File: src/rtl/dmem_arbiter.sv
`default_nettype none
// ============================================================================
// Module   : dmem_arbiter
// Purpose  : Two-port round-robin arbiter in front of a single-port data RAM
//            with one-cycle read latency. Port 0 is the CPU data port, port 1
//            the debug/loader master, which may hold a bounded lock for bursts.
//            Byte addresses are converted to word indices, and read data is
//            routed back to the master that issued the read.
// Ports    : clk, rst (synchronous, active-high)
//            m0_* / m1_* : req, we, addr, wdata in; gnt, rvalid, rdata, err out
//            m1_lock     : port 1 asks to keep ownership on consecutive cycles
//            mem_*       : RAM we, addr (word index), wdata out; rdata in
// Revision : 1.0 - initial release
// ============================================================================
module dmem_arbiter #(
  parameter int ADDR_W   = 32,
  parameter int DATA_W   = 32,
  parameter int IDX_W    = 10,
  parameter int MAX_LOCK = 8
) (
  input  logic              clk,
  input  logic              rst,
  input  logic              m0_req,
  input  logic              m0_we,
  input  logic [ADDR_W-1:0] m0_addr,
  input  logic [DATA_W-1:0] m0_wdata,
  output logic              m0_gnt,
  output logic              m0_rvalid,
  output logic [DATA_W-1:0] m0_rdata,
  output logic              m0_err,
  input  logic              m1_req,
  input  logic              m1_we,
  input  logic [ADDR_W-1:0] m1_addr,
  input  logic [DATA_W-1:0] m1_wdata,
  input  logic              m1_lock,
  output logic              m1_gnt,
  output logic              m1_rvalid,
  output logic [DATA_W-1:0] m1_rdata,
  output logic              m1_err,
  output logic              mem_we,
  output logic [IDX_W-1:0]  mem_addr,
  output logic [DATA_W-1:0] mem_wdata,
  input  logic [DATA_W-1:0] mem_rdata
);

  localparam logic [7:0] c_max_lock = 8'(MAX_LOCK);

  // Arbitration state
  logic             r_last;      // port that won the most recent grant
  logic             r_m1_prev;   // port 1 was granted in the previous cycle
  logic [7:0]       r_lock_cnt;  // consecutive locked grants to port 1

  // Held RAM address/data so the bus does not toggle on idle cycles
  logic [IDX_W-1:0]  r_mem_addr;
  logic [DATA_W-1:0] r_mem_wdata;

  // Return tag for the access granted in the previous cycle
  logic r_rd_valid;
  logic r_err_valid;
  logic r_tag_port;
  logic r_tag_mis;

  logic              w_lock;
  logic              w_g0;
  logic              w_g1;
  logic              w_gnt;
  logic [ADDR_W-1:0] w_win_addr;
  logic [DATA_W-1:0] w_win_wdata;
  logic              w_win_we;
  logic              w_aligned;

  // Upper address bits beyond the RAM depth are intentionally ignored.
  logic w_unused_addr;
  assign w_unused_addr = ^{m0_addr[ADDR_W-1:IDX_W+2], m1_addr[ADDR_W-1:IDX_W+2]};

  // Grant decision. The lock only applies to an ongoing port-1 run: port 1
  // must have been granted last cycle and still be asking to lock, and the
  // run must not yet have reached MAX_LOCK grants.
  always_comb begin
    w_g0   = 1'b0;
    w_g1   = 1'b0;
    w_lock = r_m1_prev && m1_req && m1_lock && (r_lock_cnt < c_max_lock);
    if (!rst) begin
      if (m0_req && m1_req) begin
        if (w_lock)      w_g1 = 1'b1;
        else if (r_last) w_g0 = 1'b1;
        else             w_g1 = 1'b1;
      end else begin
        w_g0 = m0_req;
        w_g1 = m1_req;
      end
    end
  end

  assign w_gnt       = w_g0 | w_g1;
  assign w_win_addr  = w_g1 ? m1_addr  : m0_addr;
  assign w_win_wdata = w_g1 ? m1_wdata : m0_wdata;
  assign w_win_we    = w_g1 ? m1_we    : m0_we;
  assign w_aligned   = (w_win_addr[1:0] == 2'b00);

  assign m0_gnt    = w_g0;
  assign m1_gnt    = w_g1;
  // Misaligned writes are granted but never reach the RAM.
  assign mem_we    = w_gnt && w_win_we && w_aligned;
  assign mem_addr  = w_gnt ? w_win_addr[IDX_W+1:2] : r_mem_addr;
  assign mem_wdata = w_gnt ? w_win_wdata           : r_mem_wdata;

  always_ff @(posedge clk) begin
    if (rst) begin
      r_last      <= 1'b1;
      r_m1_prev   <= 1'b0;
      r_lock_cnt  <= 8'd0;
      r_mem_addr  <= '0;
      r_mem_wdata <= '0;
      r_rd_valid  <= 1'b0;
      r_err_valid <= 1'b0;
      r_tag_port  <= 1'b0;
      r_tag_mis   <= 1'b0;
    end else begin
      r_m1_prev <= w_g1;
      if (w_gnt) begin
        r_last      <= w_g1;
        r_mem_addr  <= w_win_addr[IDX_W+1:2];
        r_mem_wdata <= w_win_wdata;
      end
      // Count locked port-1 grants; saturate so an idle port 0 lets the
      // burst continue indefinitely.
      if (w_g1 && m1_lock) begin
        if (r_lock_cnt != c_max_lock) r_lock_cnt <= r_lock_cnt + 8'd1;
      end else begin
        r_lock_cnt <= 8'd0;
      end
      r_rd_valid  <= w_gnt && !w_win_we;
      r_err_valid <= w_gnt && !w_aligned;
      r_tag_port  <= w_g1;
      r_tag_mis   <= !w_aligned;
    end
  end

  // Returned data is steered only to the tagged port; a misaligned read
  // returns zero instead of whatever the RAM happened to produce.
  assign m0_rvalid = r_rd_valid && !r_tag_port;
  assign m1_rvalid = r_rd_valid &&  r_tag_port;
  assign m0_err    = r_err_valid && !r_tag_port;
  assign m1_err    = r_err_valid &&  r_tag_port;
  assign m0_rdata  = (m0_rvalid && !r_tag_mis) ? mem_rdata : '0;
  assign m1_rdata  = (m1_rvalid && !r_tag_mis) ? mem_rdata : '0;

endmodule
`default_nettype wire
File: config.mk
export PLATFORM = asap7
export DESIGN_NAME = dmem_arbiter
export DESIGN_NICKNAME = d
export VERILOG_FILES = /design/src/rtl/dmem_arbiter.sv
export SDC_FILE = /design/constraint.sdc
export NUM_CORES = 1
export LEC_CHECK = 0
export ABC_AREA = 1
export BUFFER_PORTS_ARGS = -buffer_cell BUFx2_ASAP7_75t_R
export CORE_MARGIN = 0.5
export CORE_UTILIZATION = 40
export CORNER = BC
export CTS_CLUSTER_DIAMETER = 30
export DETAILED_ROUTE_END_ITERATION = 7
export PLACE_DENSITY = 0.73
export SLEW_MARGIN = 20
export SYNTH_ARGS = -nofsm -noshare
export SYNTH_HDL_FRONTEND = slang
export SYNTH_SLANG_ARGS = --single-unit
File: constraint.sdc
# times in ps, capacitances in fF
create_clock -name clk -period 240 [get_ports clk]
set_input_delay 48 -clock clk [delete_from_list [all_inputs] [get_ports clk]]
set_output_delay 48 -clock clk [all_outputs]
set_load 2 [all_outputs]
## After elaboration in Yosys (flattened, before gate mapping)

Cells that the tools add are included.

- Add/sub/neg operators: 1
- $lt $le $gt $ge: 1
- Equality and inequality tests: 1
- Muxes and demuxes: 15
- Bitwise operators: 2
- Reduce and logical (&&, ||, !) cells: 21

Operators with widths:

| cell | number |
|---|---|
| $mux 32 | 4 |
| $logic_and 1x1->1 | 15 |
| $mux 12 | 1 |
| $mux 10 | 1 |
| $mux 1 | 9 |
| $add 8x1->8 const B | 1 |
| $lt 8x4->1 const B | 1 |
| $ne 8x4->1 const B | 1 |
| $logic_not 1->1 | 4 |
| $logic_not 2->1 | 1 |
| $reduce_or 2->1 | 1 |
| $not 1->1 | 1 |
| $or 1x1->1 | 1 |

- Bits in registers: 55
- Bits of input ports: 167
- Output and inout bits: 113
- Logic and storage cells: 49

## Depth between registers and ports, before layout

Gate-level depths: netlist (run 1).

- Word-level depth: 10
- Mapped depth: 9
- Mapped depth without buffers: 8

## Least setup slack after synthesis (run 1)

Ideal clock, no wire load.

- Path type: input to output
- Start point: in m1_req
- End point: out mem_wdata[10]
- Arrival time: 177.2 ps
- Required time: 192.0 ps
- Slack: 14.8 ps
- Stages: 8
- Path buffers: 1
- Cell sequence: NAND2x1 -> INVx1 -> NAND2x1 -> OAI21x1 -> OAI21x1 -> BUFx12f -> NAND2x2 -> AOI21x1

- Cells in the longest elaborated chain, start to end: 8
- Elaborated cells between the ends (all ways): 13
- Classes of those cells: mux (8); bitwise (1); reduce/logical (4)

Ends and longest elaborated chain:

| element | line | source |
|---|---|---|
| start: declaration | 31 | `input logic m1_req,` |
| $logic_and 1x1->1 (3 in a row) | 82 | `w_lock = r_m1_prev && m1_req && m1_lock && (r_lock_cnt < c_max_lock);` |
| $mux 1 | 85 | `if (w_lock) w_g1 = 1'b1;` |
| $mux 1 | 84 | `if (m0_req && m1_req) begin` |
| $mux 1 | 83 | `if (!rst) begin` |
| $mux 32 or $or 1x1->1 (tied branches) | 97, 95 |  |
| $mux 32 (*) | n/a |  |
| end: declaration | 42 | `output logic [DATA_W-1:0] mem_wdata,` |

Mark *: on every way between the ends. The rest lies on a longest branch, timed or not.

## Worst setup path in the final report (run 1)

- Start point: reg r_lock_cnt[6]
- End point: out mem_wdata[20]

- Cells in the longest elaborated chain, start to end: 7
- Elaborated cells between the ends (all ways): 11
- Classes of those cells: order compare (1); mux (8); bitwise (1); reduce/logical (1)

Ends and longest elaborated chain:

| element | line | source |
|---|---|---|
| start: declaration | 51 | `logic [7:0] r_lock_cnt;` |
| start signal: assignment | 129 | `if (r_lock_cnt != c_max_lock) r_lock_cnt <= r_lock_cnt + 8'd1;` |
| $lt 8x4->1 (*) | 82 |  |
| $logic_and 1x1->1 (*) | 82 |  |
| $mux 1 | 85 |  |
| $mux 1 | 84 |  |
| $mux 1 | 83 |  |
| $mux 32 or $or 1x1->1 (tied branches) | 97, 95 |  |
| $mux 32 (*) | n/a |  |

Marks and branches as above.

==> results of run 1 <==
[power groups by stage]
| stage | Clock [uW] | Combinational (uW) | Sequential [uW] |
|---|---|---|---|
| after floorplan | 0 | 240 | 392 |
| after global placement | 0 | 400 | 392 |
| after detailed placement | 0 | 405 | 392 |
| after CTS | 201 | 439 | 379 |
| after global routing | 210 | 486 | 381 |
| final | 197 | 467 | 380 |
[flip-flops by register name, summed over array words and instances, names as in the netlist]
signal	cells
r_err_valid	1
r_last	1
r_lock_cnt	8
r_mem_addr	10
r_mem_wdata	32
r_rd_valid	1
r_tag_mis	1
r_tag_port	1
[metal layers]
layer / vias to the layer above / track usage [%]
M1: 2215 / -
M2: 2730 / 21.17
M3: 351 / 20.46
M4: 132 / 3.103
M5: 2 / 4.186
M6: 0 / 0
M7: - / 0
[stage by stage]
step           total power (uW)  hold slack (ps)  util [%]
2_1_floorplan             631.8            42.79         -
3_3_place_gp              791.7            43.86     58.86
3_5_place_dp              796.9            43.96     58.86
4_1_cts                    1019            12.00     62.69
5_1_grt                    1076            12.56     65.50
6_report                   1043            13.62     65.50
[cells by family after synthesis]
group,after synthesis,synth area share [%]
xor gates and xnor gates,4,1.081
AOI/OAI and AO/OA,139,31.27
and+or+nand+nor,186,31.81
buffers and inverters,79,8.818
DFF,55,27.02
[worst max path at each step]
stage / startpoint / to / slack, ps
2_1_floorplan: m1_req / mem_wdata[10] / 15
3_3_place_gp: m1_req / mem_we / -6
3_5_place_dp: m1_req / mem_we / -8
4_1_cts: r_lock_cnt[6] / mem_wdata[21] / -34
5_1_grt: r_tag_port / mem_wdata[6] / -44
6_report: r_lock_cnt[6] / mem_wdata[20] / -33
[layout by cell type, fill, tap and decap left out, types with 5 or more instances in the layout]
master	instances
AOI211x1	42
BUFx6f	21
BUFx4	5
BUFx2	149
NAND2x2	46
OAI21x1	5
DFFHQNx1	55
NOR2x2	5
AND3x1	7
BUFx3	199
BUFx12f	9
INVx1	47
NOR2x1	71
NAND2x1	6
AND2x2	48
AOI21x1	87
[timing repair]
item,in CTS,in global routing
hold endpoints to repair,0,0
setup endpoints to repair,86,108
pin swaps,46,37
gates resized for setup,79,68
setup buffers,22,25
gates cloned,3,4
[cell type report]
type	count	area share (%)
Tap cell	88	2.726
Clock buffer	7	0.9139
Multi-Input combinational cell	329	41.03
Timing Repair Buffer	379	35.92
Sequential cell	55	17.04
Inverter	50	2.370
==> implementation parameters, run 1 <==
Parameter                              Value

Logic synthesis
  Synthesized cell area    59.36 sq um
  Cell with the most instances after synthesis    AOI21x1
  Total number of yosys warnings    1
  Largest area contributor in the netlist    DFFHQNx1
  Leading cell types by count after synthesis    AOI21x1 (87), NOR2x1 (75), DFFHQNx1 (55)
  Share of synthesized flip-flops with an asynchronous set or reset    0%
  Most instantiated flip-flop cell in the synthesis netlist    DFFHQNx1
  Yosys top cell area share    27.02%
  Synth Net Count    630
  Post-synthesis cell type count    25
  Cell count after synthesis    463
  Sequential-to-total area share from yosys stat    a little over a quarter
  Average cell area after synthesis    approximately 0.13 sq um
  #FFs+latches synth    55
  Area contributors post-synth    DFFHQNx1 (27%), AOI21x1 (17%), AOI211x1 (12%)

Critical path
  Buffer and inverter count on the worst path    4
  Critical-path top delay cell    DFFHQNx1
  Cells along the critical path    NAND2x2 -> NOR2x2 -> INVx2 -> OAI21x1 -> OAI21x1 -> BUFx6f -> BUFx12f -> NAND2x2 -> AOI21x1 -> BUFx3
  Number of cells on the critical path    10
  CP Capture Type    primary output
  Critical Path Max Stage Delay    between 40 and 50 ps
  CP arrival    about 220 ps
  Worst path top cell family by delay    buffers and inverters
  Flop2flop setup slack    26 ps
  Crit path launch type    register
  Critical Path RT    ~190 ps
  Reg2Reg Capture Point    r_tag_mis
  Origin of the critical flop-to-flop path    r_tag_port
  Max FO, Critical Path    8
  Type of the setup path with the least slack    register to primary output
  Cells on worst reg2reg path    13

STA
  Setup slack after layout    -32.83 ps
  Setup TNS    -1458 ps
  Worst-case headroom to the max-slew limit    about two thirds
  Endpoints failing setup    81
  Post-route minimum period    roughly 270 ps
  Final-report max-slew violation count    0
  Setup repair after global routing missed its margin    true
  Share of the clock period used by the worst path after layout    113.7%
  Clock tree skew after final layout    between 3 and 4 ps
  Final hold violations    0
  Fmax achieved    3665 MHz
  Actual slew at the worst max-slew pin    roughly 110 ps

Power and ir drop
  Design internal power    about 700 uW
  Relative contribution of sequential cells to total power    between 30% and 40%
  Switching power as a share of total power    between 30% and 40%
  Share of power burned in the clock network    18.9%
  Static Leak    0.06156 uW
  Power Dens Cells    11080 nW/um^2
  Gate power share    44.7%
  Worst vdd rail ir drop    ~3.5 mV
  Total net switching power    about 340 uW

Clock network
  Cts hold-fix bufs    0
  Total CTS buffers    5
  Num Clock Sinks    between 50 and 60
  CTS H-tree lvls    2
  TritonCTS clock tree    done
  Clock Latency Late Sink    roughly 45 ps
  Reg clk slew, reported paths    23 ps
  CTS root buf    BUFx4
  Max clock buf depth    2

GRT
  Vias in the first global route    approximately 5.5k
  Wire length of the first global-routing pass    2.357 mm
  Gr ovfl total    0
  Overall routing resource usage    between 10% and 20%
  Maximum number of pins on one net before global-route repair    44

Routing
  Routed wire length on M3    735 um
  M2 Routed Length    approximately 530 um
  Final routed wirelength across all metal layers    1.487 mm
  Wire length on M4    approximately 130 um
  Iteration count of the initial detailed-routing pass    4
  Routed via count divided by cell count    5.980
  Vias    5430
  DRC marker count from the first detailed-route iteration    64
  Number of remaining DRC errors    0
  Detail-routed net length per standard cell    roughly 1.6 um
  Post-detailed-route count of antenna-violating nets    0

Flow run
  Reported max-cap violation count    0

Cells and area
  Final instance area    94.13 sq um
  Area grow syn2layout    58.59%
  Combined area of the multi-input logic cells    between 30 and 40 sq um
  Sequential cell area    around 16 sq um
  Final cell count without fillers    908
  Fraction of final layout cells sized beyond drive strength 1    between 60% and 70%
  Diodes inserted    0
  Total number of nets in the final design    between 900 and 1k
  Count of fill cells added during filler insertion    roughly 700

Die
  Core Box Area    approximately 140 sq um
  Site row count    44
  Top-Level Pins    280
  Die Span Y    between 10 and 15 um
  Overall die area    between 150 and 200 sq um
  X dimension of the die    approximately 13 um
  Effective utilization at floorplan    roughly two fifths

Run status
  Violations in the final reports    negative setup slack
  Status    complete, but fails checks

Hold path
  Count of cells along the worst hold path    2
  Min-delay worst type    primary input to register
  End point of the most critical hold path    r_tag_port
  Beginning of the worst hold path    m0_req

Placement
  Routability cong.    between 0.5 and 0.6
  Post-Place Cells    ~850
  Placed Instance Area    ~85 sq um
  Number of buffer cells added on primary ports    around 240
  Worst slack at placement    -7.754 ps
  Half-perimeter wire length of the detailed placement result    about 1.2 mm
No activity file was read; power rests on OpenSTA's default activity.
==> run 2, diff against run 1 <==
Clock period 240 ps to 300 ps, I/O delays scaled along.
==> run 2 against run 1 <==
Effect of this change:
- the flow now finishes without violations
- worst setup slack gained 36 ps
- cell area down 13%
- sequential power down 20%
- clock power fell by 19%
- total power is 27% lower
- die area did not move
- routed wire length fell by 12%
- first-iteration DRC count rose by 38%
- utilization down 8.3 points
- sequential share of layout area grew 2.5 points
- final cell count decreased by 11%
- critical path type unchanged
- critical endpoint is now mem_wdata[16]
- largest power group is now sequential cells
==> implementation parameters, run 2 (same netlist as run 1, synthesis figures left out) <==
Parameter                              Value

Clock network
  Total CTS buffers    5
  CTS root buf    BUFx4
  CTS H-tree lvls    2
  TritonCTS clock tree    done
  Max clock buf depth    2
  Clock Latency Late Sink    approximately 44 ps
  Num Clock Sinks    55
  Reg clk slew, reported paths    about 23 ps

Routing
  Wire length on M4    around 130 um
  Vias    4962
  Iteration count of the initial detailed-routing pass    4
  Final routed wirelength across all metal layers    ~1.3 mm
  DRC marker count from the first detailed-route iteration    just under 90
  Detail-routed net length per standard cell    1.624 um
  Highest metal layer with signal wires    M5
  Routed wire length on M3    ~630 um
  M2 Routed Length    roughly 480 um
  Post-detailed-route count of antenna-violating nets    0
  Routed via count divided by cell count    between 6 and 7
  Number of remaining DRC errors    0

Die
  Overall die area    173.7 sq um
  Core Box Area    approximately 140 sq um
  X dimension of the die    between 10 and 15 um
  Effective utilization at floorplan    between 40% and 50%
  Site row count    44
  Top-Level Pins    280
  Die Span Y    approximately 13 um

Cells and area
  Total number of nets in the final design    slightly below 900
  Max reg flops    32
  Highest-count cells in the layout ignoring fill and taps    BUFx2 (232), AOI21x1 (87), NOR2x1 (75), DFFHQNx1 (54), AND2x2 (48)
  Core occupancy in the finished layout    between 50% and 60%
  Diodes inserted    0
  Leading cell type in the layout, fill and taps excluded    BUFx2
  Final instance area    82.26 sq um
  Count of fill cells added during filler insertion    ~730
  Fraction of final layout cells sized beyond drive strength 1    a little over half
  Biggest regs    r_mem_wdata (32), r_mem_addr (10), r_lock_cnt (8)
  Area grow syn2layout    38.59%
  Largest reg by FF count    r_mem_wdata

GRT
  Maximum number of pins on one net before global-route repair    43
  Overall routing resource usage    under 10%
  Vias in the first global route    4978
  Wire length of the first global-routing pass    roughly 2.1 mm
  Gr ovfl total    0

STA
  Endpoints failing setup    0
  Worst-case headroom to the max-slew limit    between 50% and 60%
  Setup repair after global routing missed its margin    true
  Post-route minimum period    a little under 300 ps
  Final hold violations    0
  Actual slew at the worst max-slew pin    139.7 ps
  Setup TNS    0 ps
  Share of the clock period used by the worst path after layout    a little over nine tenths
  Fmax achieved    about 3400 MHz
  Clock tree skew after final layout    approximately 3 ps
  Final-report max-slew violation count    0

Critical path
  CP arrival    between 200 and 250 ps
  Critical Path RT    240 ps
  Type of the setup path with the least slack    register to primary output
  CP Capture Type    primary output
  Max FO, Critical Path    16
  Cells on worst reg2reg path    10
  Crit path launch type    register

Flow run
  Reported max-cap violation count    0

Power and ir drop
  Worst vdd rail ir drop    around 3.8 mV
  Static Leak    0.04834 uW
  Power Dens Cells    9312 nW/um^2
  Power, Total    ~770 uW

Placement
  Half-perimeter wire length of the detailed placement result    about 1.1 mm
  Routability cong.    roughly 0.6
  Number of buffer cells added on primary ports    ~240
  Placed Instance Area    78.63 sq um

Hold path
  Count of cells along the worst hold path    2
  Min-delay worst type    primary input to register

Run status
  Status    completed
==> run 2: cell count changes in the layout (fill, tap and decap cells not counted) <==
cell	previous run	this run
BUFx3	199	31
BUFx2	149	232
BUFx6f	21	8
BUFx12f	9	2
NAND2x1	6	10
NAND2x2	46	42
NOR2x1	71	75
NOR2x2	5	1
BUFx10	0	1
BUFx16f	0	1
BUFx24	0	1
DFFHQNx1	55	54
DFFHQNx2	0	1
==> run 2: layer usage <==
metal,vias to the layer above,global-route usage (%)
M7,-,0
M6,0,0
M5,0,3.240
M4,117,3.148
M3,324,17.80
M2,2511,19.70
M1,2010,-
==> run 2: per-stage QoR <==
stage | worst slack [ps] | instances | hold WS [ps]
floorplan | 50.76 | 463 | 42.79
global placement | 24.10 | 779 | 43.91
detailed placement | 23.75 | 779 | 44.90
CTS | -0.1869 | 793 | 26.12
global route | -2.456 | 806 | 25.38
finish | 3.078 | 806 | 25.88
==> run 2: where the power goes <==
part           internal (uW)  switching (uW)
logic                    139             164
registers                297            6.05
clock network           71.4            88.3
==> run 2: area by class of cell <==
cell class	count	area (sq um)	share of cell area, %
inverter	50	2.231	2.712
sequential	55	16.05	19.51
tap	88	2.566	3.119
timing repair buffer	276	22.37	27.19
clock buffer	8	0.8894	1.081
multi-input combinational	329	38.16	46.38
==> run 2: worst max-delay path: stages (launching register included) <==
cell and delay [ps]:
DFFHQNx2 47, INVx2 11, NAND2x1 8, NOR2x1 9
AOI21x1 12, AOI21x1 16, BUFx6f 16, BUFx24 18
AOI21x1 16, AOI21x1 12, BUFx3 15
==> run 2: path summary, 6_finish.rpt <==
check	startpoint	to	slack (ps)
hold / removal	m0_req	r_tag_port	26
setup / recovery	r_tag_port	mem_wdata[16]	3
setup reg to reg	r_tag_port	r_mem_wdata[20]	99
hold reg to reg	r_lock_cnt[0]	r_lock_cnt[0]	45
==> run 2: repair_timing <==
action / CTS / global route
setup buffers: 6 / 13
resized for setup: 3 / 17
setup endpoints to repair: 25 / 54
hold buffers: 0 / 0
cloned: 0 / 1
pin swaps: 4 / 11
==> run 3, diff against run 2 <==
Settings changed: CELL_PAD_IN_SITES_DETAIL_PLACEMENT from default to 1, CELL_PAD_IN_SITES_GLOBAL_PLACEMENT from default to 2, CORE_UTILIZATION 40 to 26, PLACE_DENSITY 0.73 to 0.81.
==> run 3 against run 2 <==
Effect of this change:
- cell area decreased by 0.14%
- hold slack got worse by 0.77 ps
- global-route usage down 1.7 points
- clock power is 16% higher
- utilization fell by 21 points
- highest routed layer unchanged
==> implementation parameters, run 3 (same netlist as run 1, synthesis figures left out) <==
Parameter                              Value

Run status
  Status    completed

Cells and area
  Diodes inserted    0
  Leading cell type in the layout, fill and taps excluded    BUFx2
  Total number of nets in the final design    between 800 and 900
  Area grow syn2layout    38.39%
  Max reg flops    32
  Fraction of final layout cells sized beyond drive strength 1    ~54%
  Highest-count cells in the layout ignoring fill and taps    BUFx2 (237), AOI21x1 (87), NOR2x1 (75), DFFHQNx1 (54), AND2x2 (48)
  Final instance area    about 80 sq um
  Biggest regs    r_mem_wdata (32), r_mem_addr (10), r_lock_cnt (8)
  Largest reg by FF count    r_mem_wdata

Clock network
  Clock Latency Late Sink    approximately 46 ps
  Total CTS buffers    5
  Max clock buf depth    2
  TritonCTS clock tree    done
  CTS H-tree lvls    2
  Num Clock Sinks    55
  Reg clk slew, reported paths    23 ps
  CTS root buf    BUFx4

Critical path
  Max FO, Critical Path    10
  Crit path launch type    register
  CP Capture Type    primary output
  Critical Path Max Stage Delay    between 40 and 50 ps
  Critical-path top delay cell    DFFHQNx2
  Cells along the critical path    BUFx3 -> NOR2x1 -> NAND2x1 -> OAI21x1 -> OAI21x1 -> BUFx5 -> NAND2x1 -> AOI21x1 -> BUFx2
  Start point of the critical path    r_tag_port
  Origin of the critical flop-to-flop path    r_tag_port
  Type of the setup path with the least slack    register to primary output
  Critical Path RT    240 ps
  CP arrival    ~240 ps

Routing
  Final routed wirelength across all metal layers    between 1.5 and 2 mm
  DRC marker count from the first detailed-route iteration    42
  Routed wire length on M3    729 um
  Detail-routed net length per standard cell    roughly 1.9 um
  M2 Routed Length    roughly 580 um
  Post-detailed-route count of antenna-violating nets    0
  Iteration count of the initial detailed-routing pass    2
  Routed via count divided by cell count    ~6
  Number of remaining DRC errors    0
  Vias    4853
  Wire length on M4    approximately 200 um

STA
  Actual slew at the worst max-slew pin    between 100 and 150 ps
  Share of the clock period used by the worst path after layout    between 90 and 100%
  Final-report max-slew violation count    0
  Final hold violations    0
  Post-route worst hold slack    about 25 ps
  Post-route minimum period    roughly 300 ps
  Fmax achieved    between 3000 and 4000 MHz
  Endpoints failing setup    0
  Clock tree skew after final layout    about 2.7 ps
  Setup TNS    0 ps
  Worst-case headroom to the max-slew limit    roughly 55%
  Setup repair after global routing missed its margin    true

Power and ir drop
  Total net switching power    269.3 uW
  Gate power share    38.0%
  Design internal power    approximately 520 uW
  Worst vdd rail ir drop    about 2.5 mV
  Static Leak    0.04706 uW
  Power Dens Cells    just under 10000 nW/um^2
  Relative contribution of sequential cells to total power    between 30% and 40%
  Share of power burned in the clock network    23.6%
  Switching power as a share of total power    roughly a third

Die
  Core Box Area    around 220 sq um
  Effective utilization at floorplan    a little over a quarter
  X dimension of the die    16.11 um
  Site row count    55
  Die Span Y    roughly 16 um
  Top-Level Pins    280
  Overall die area    ~260 sq um

Hold path
  Beginning of the worst hold path    m0_req
  Min-delay worst type    primary input to register

GRT
  Maximum number of pins on one net before global-route repair    43
  Vias in the first global route    roughly 5.2k
  Wire length of the first global-routing pass    2.513 mm
  Gr ovfl total    0
  Overall routing resource usage    7.335%

Placement
  Half-perimeter wire length of the detailed placement result    about 1.3 mm
  Number of buffer cells added on primary ports    about 240
  Routability cong.    0.5527
  Placed Instance Area    79.10 sq um

Flow run
  Reported max-cap violation count    0
-- run 3: worst max-delay path: cells and delay by family, from the launching register on --
kind / cells / cell delay (ps)
DFF: 1 / 48
and+or+nand+nor: 3 / 35
buffers and inverters: 3 / 69
AOI/OAI and AO/OA: 3 / 37
-- run 3: layout make-up --
class	instances	area, sq um
Timing Repair Buffer	272	21.35
Sequential cell	55	16.05
Fill cell	1381	141.6
Clock inverter	1	0.1166
Multi-Input combinational cell	329	38.21
Tap cell	110	3.208
Clock buffer	7	0.9769
Inverter	50	2.231
-- run 3: per-stage QoR --
step	instances	total power (uW)	worst slack [ps]	util, %
final	824	789.5	2.748	36.72
after global routing	824	817.4	-7.213	36.72
after CTS	813	789.3	-1.903	36.11
after detailed placement	801	605.9	16.67	35.35
after global placement	801	602.3	21.08	35.35
after floorplan	463	505.5	50.76	-
-- run 3: power by group through the flow --
stage / registers (uW) / logic [uW] / clock network (uW)
floorplan: 313 / 192 / 0
global placement: 314 / 288 / 0
detailed placement: 314 / 292 / 0
CTS: 303 / 296 / 190
global route: 304 / 315 / 198
finish: 303 / 300 / 186
-- run 3: what timing repair did --
item,4_1_cts,5_1_grt
cloned,0,1
gates resized for setup,9,10
pin swaps,0,10
setup buffers,4,10
endpoints found under the setup margin,35,37
hold buffers,0,0
-- run 3: final timing paths --
path,slack [ps],depth (start not counted),endpoint
min reg2reg,46,1,r_lock_cnt[0]
max,3,9,mem_wdata[0]
min,25,2,r_tag_port
max reg2reg,104,10,r_mem_wdata[16]
-- run 3: layer usage --
layer	GRT usage, %	part of all wire [%]
M5	2.100	4.2
M2	15.08	37
M4	3.996	13
M7	0	0
M6	0	0
M3	14.69	46
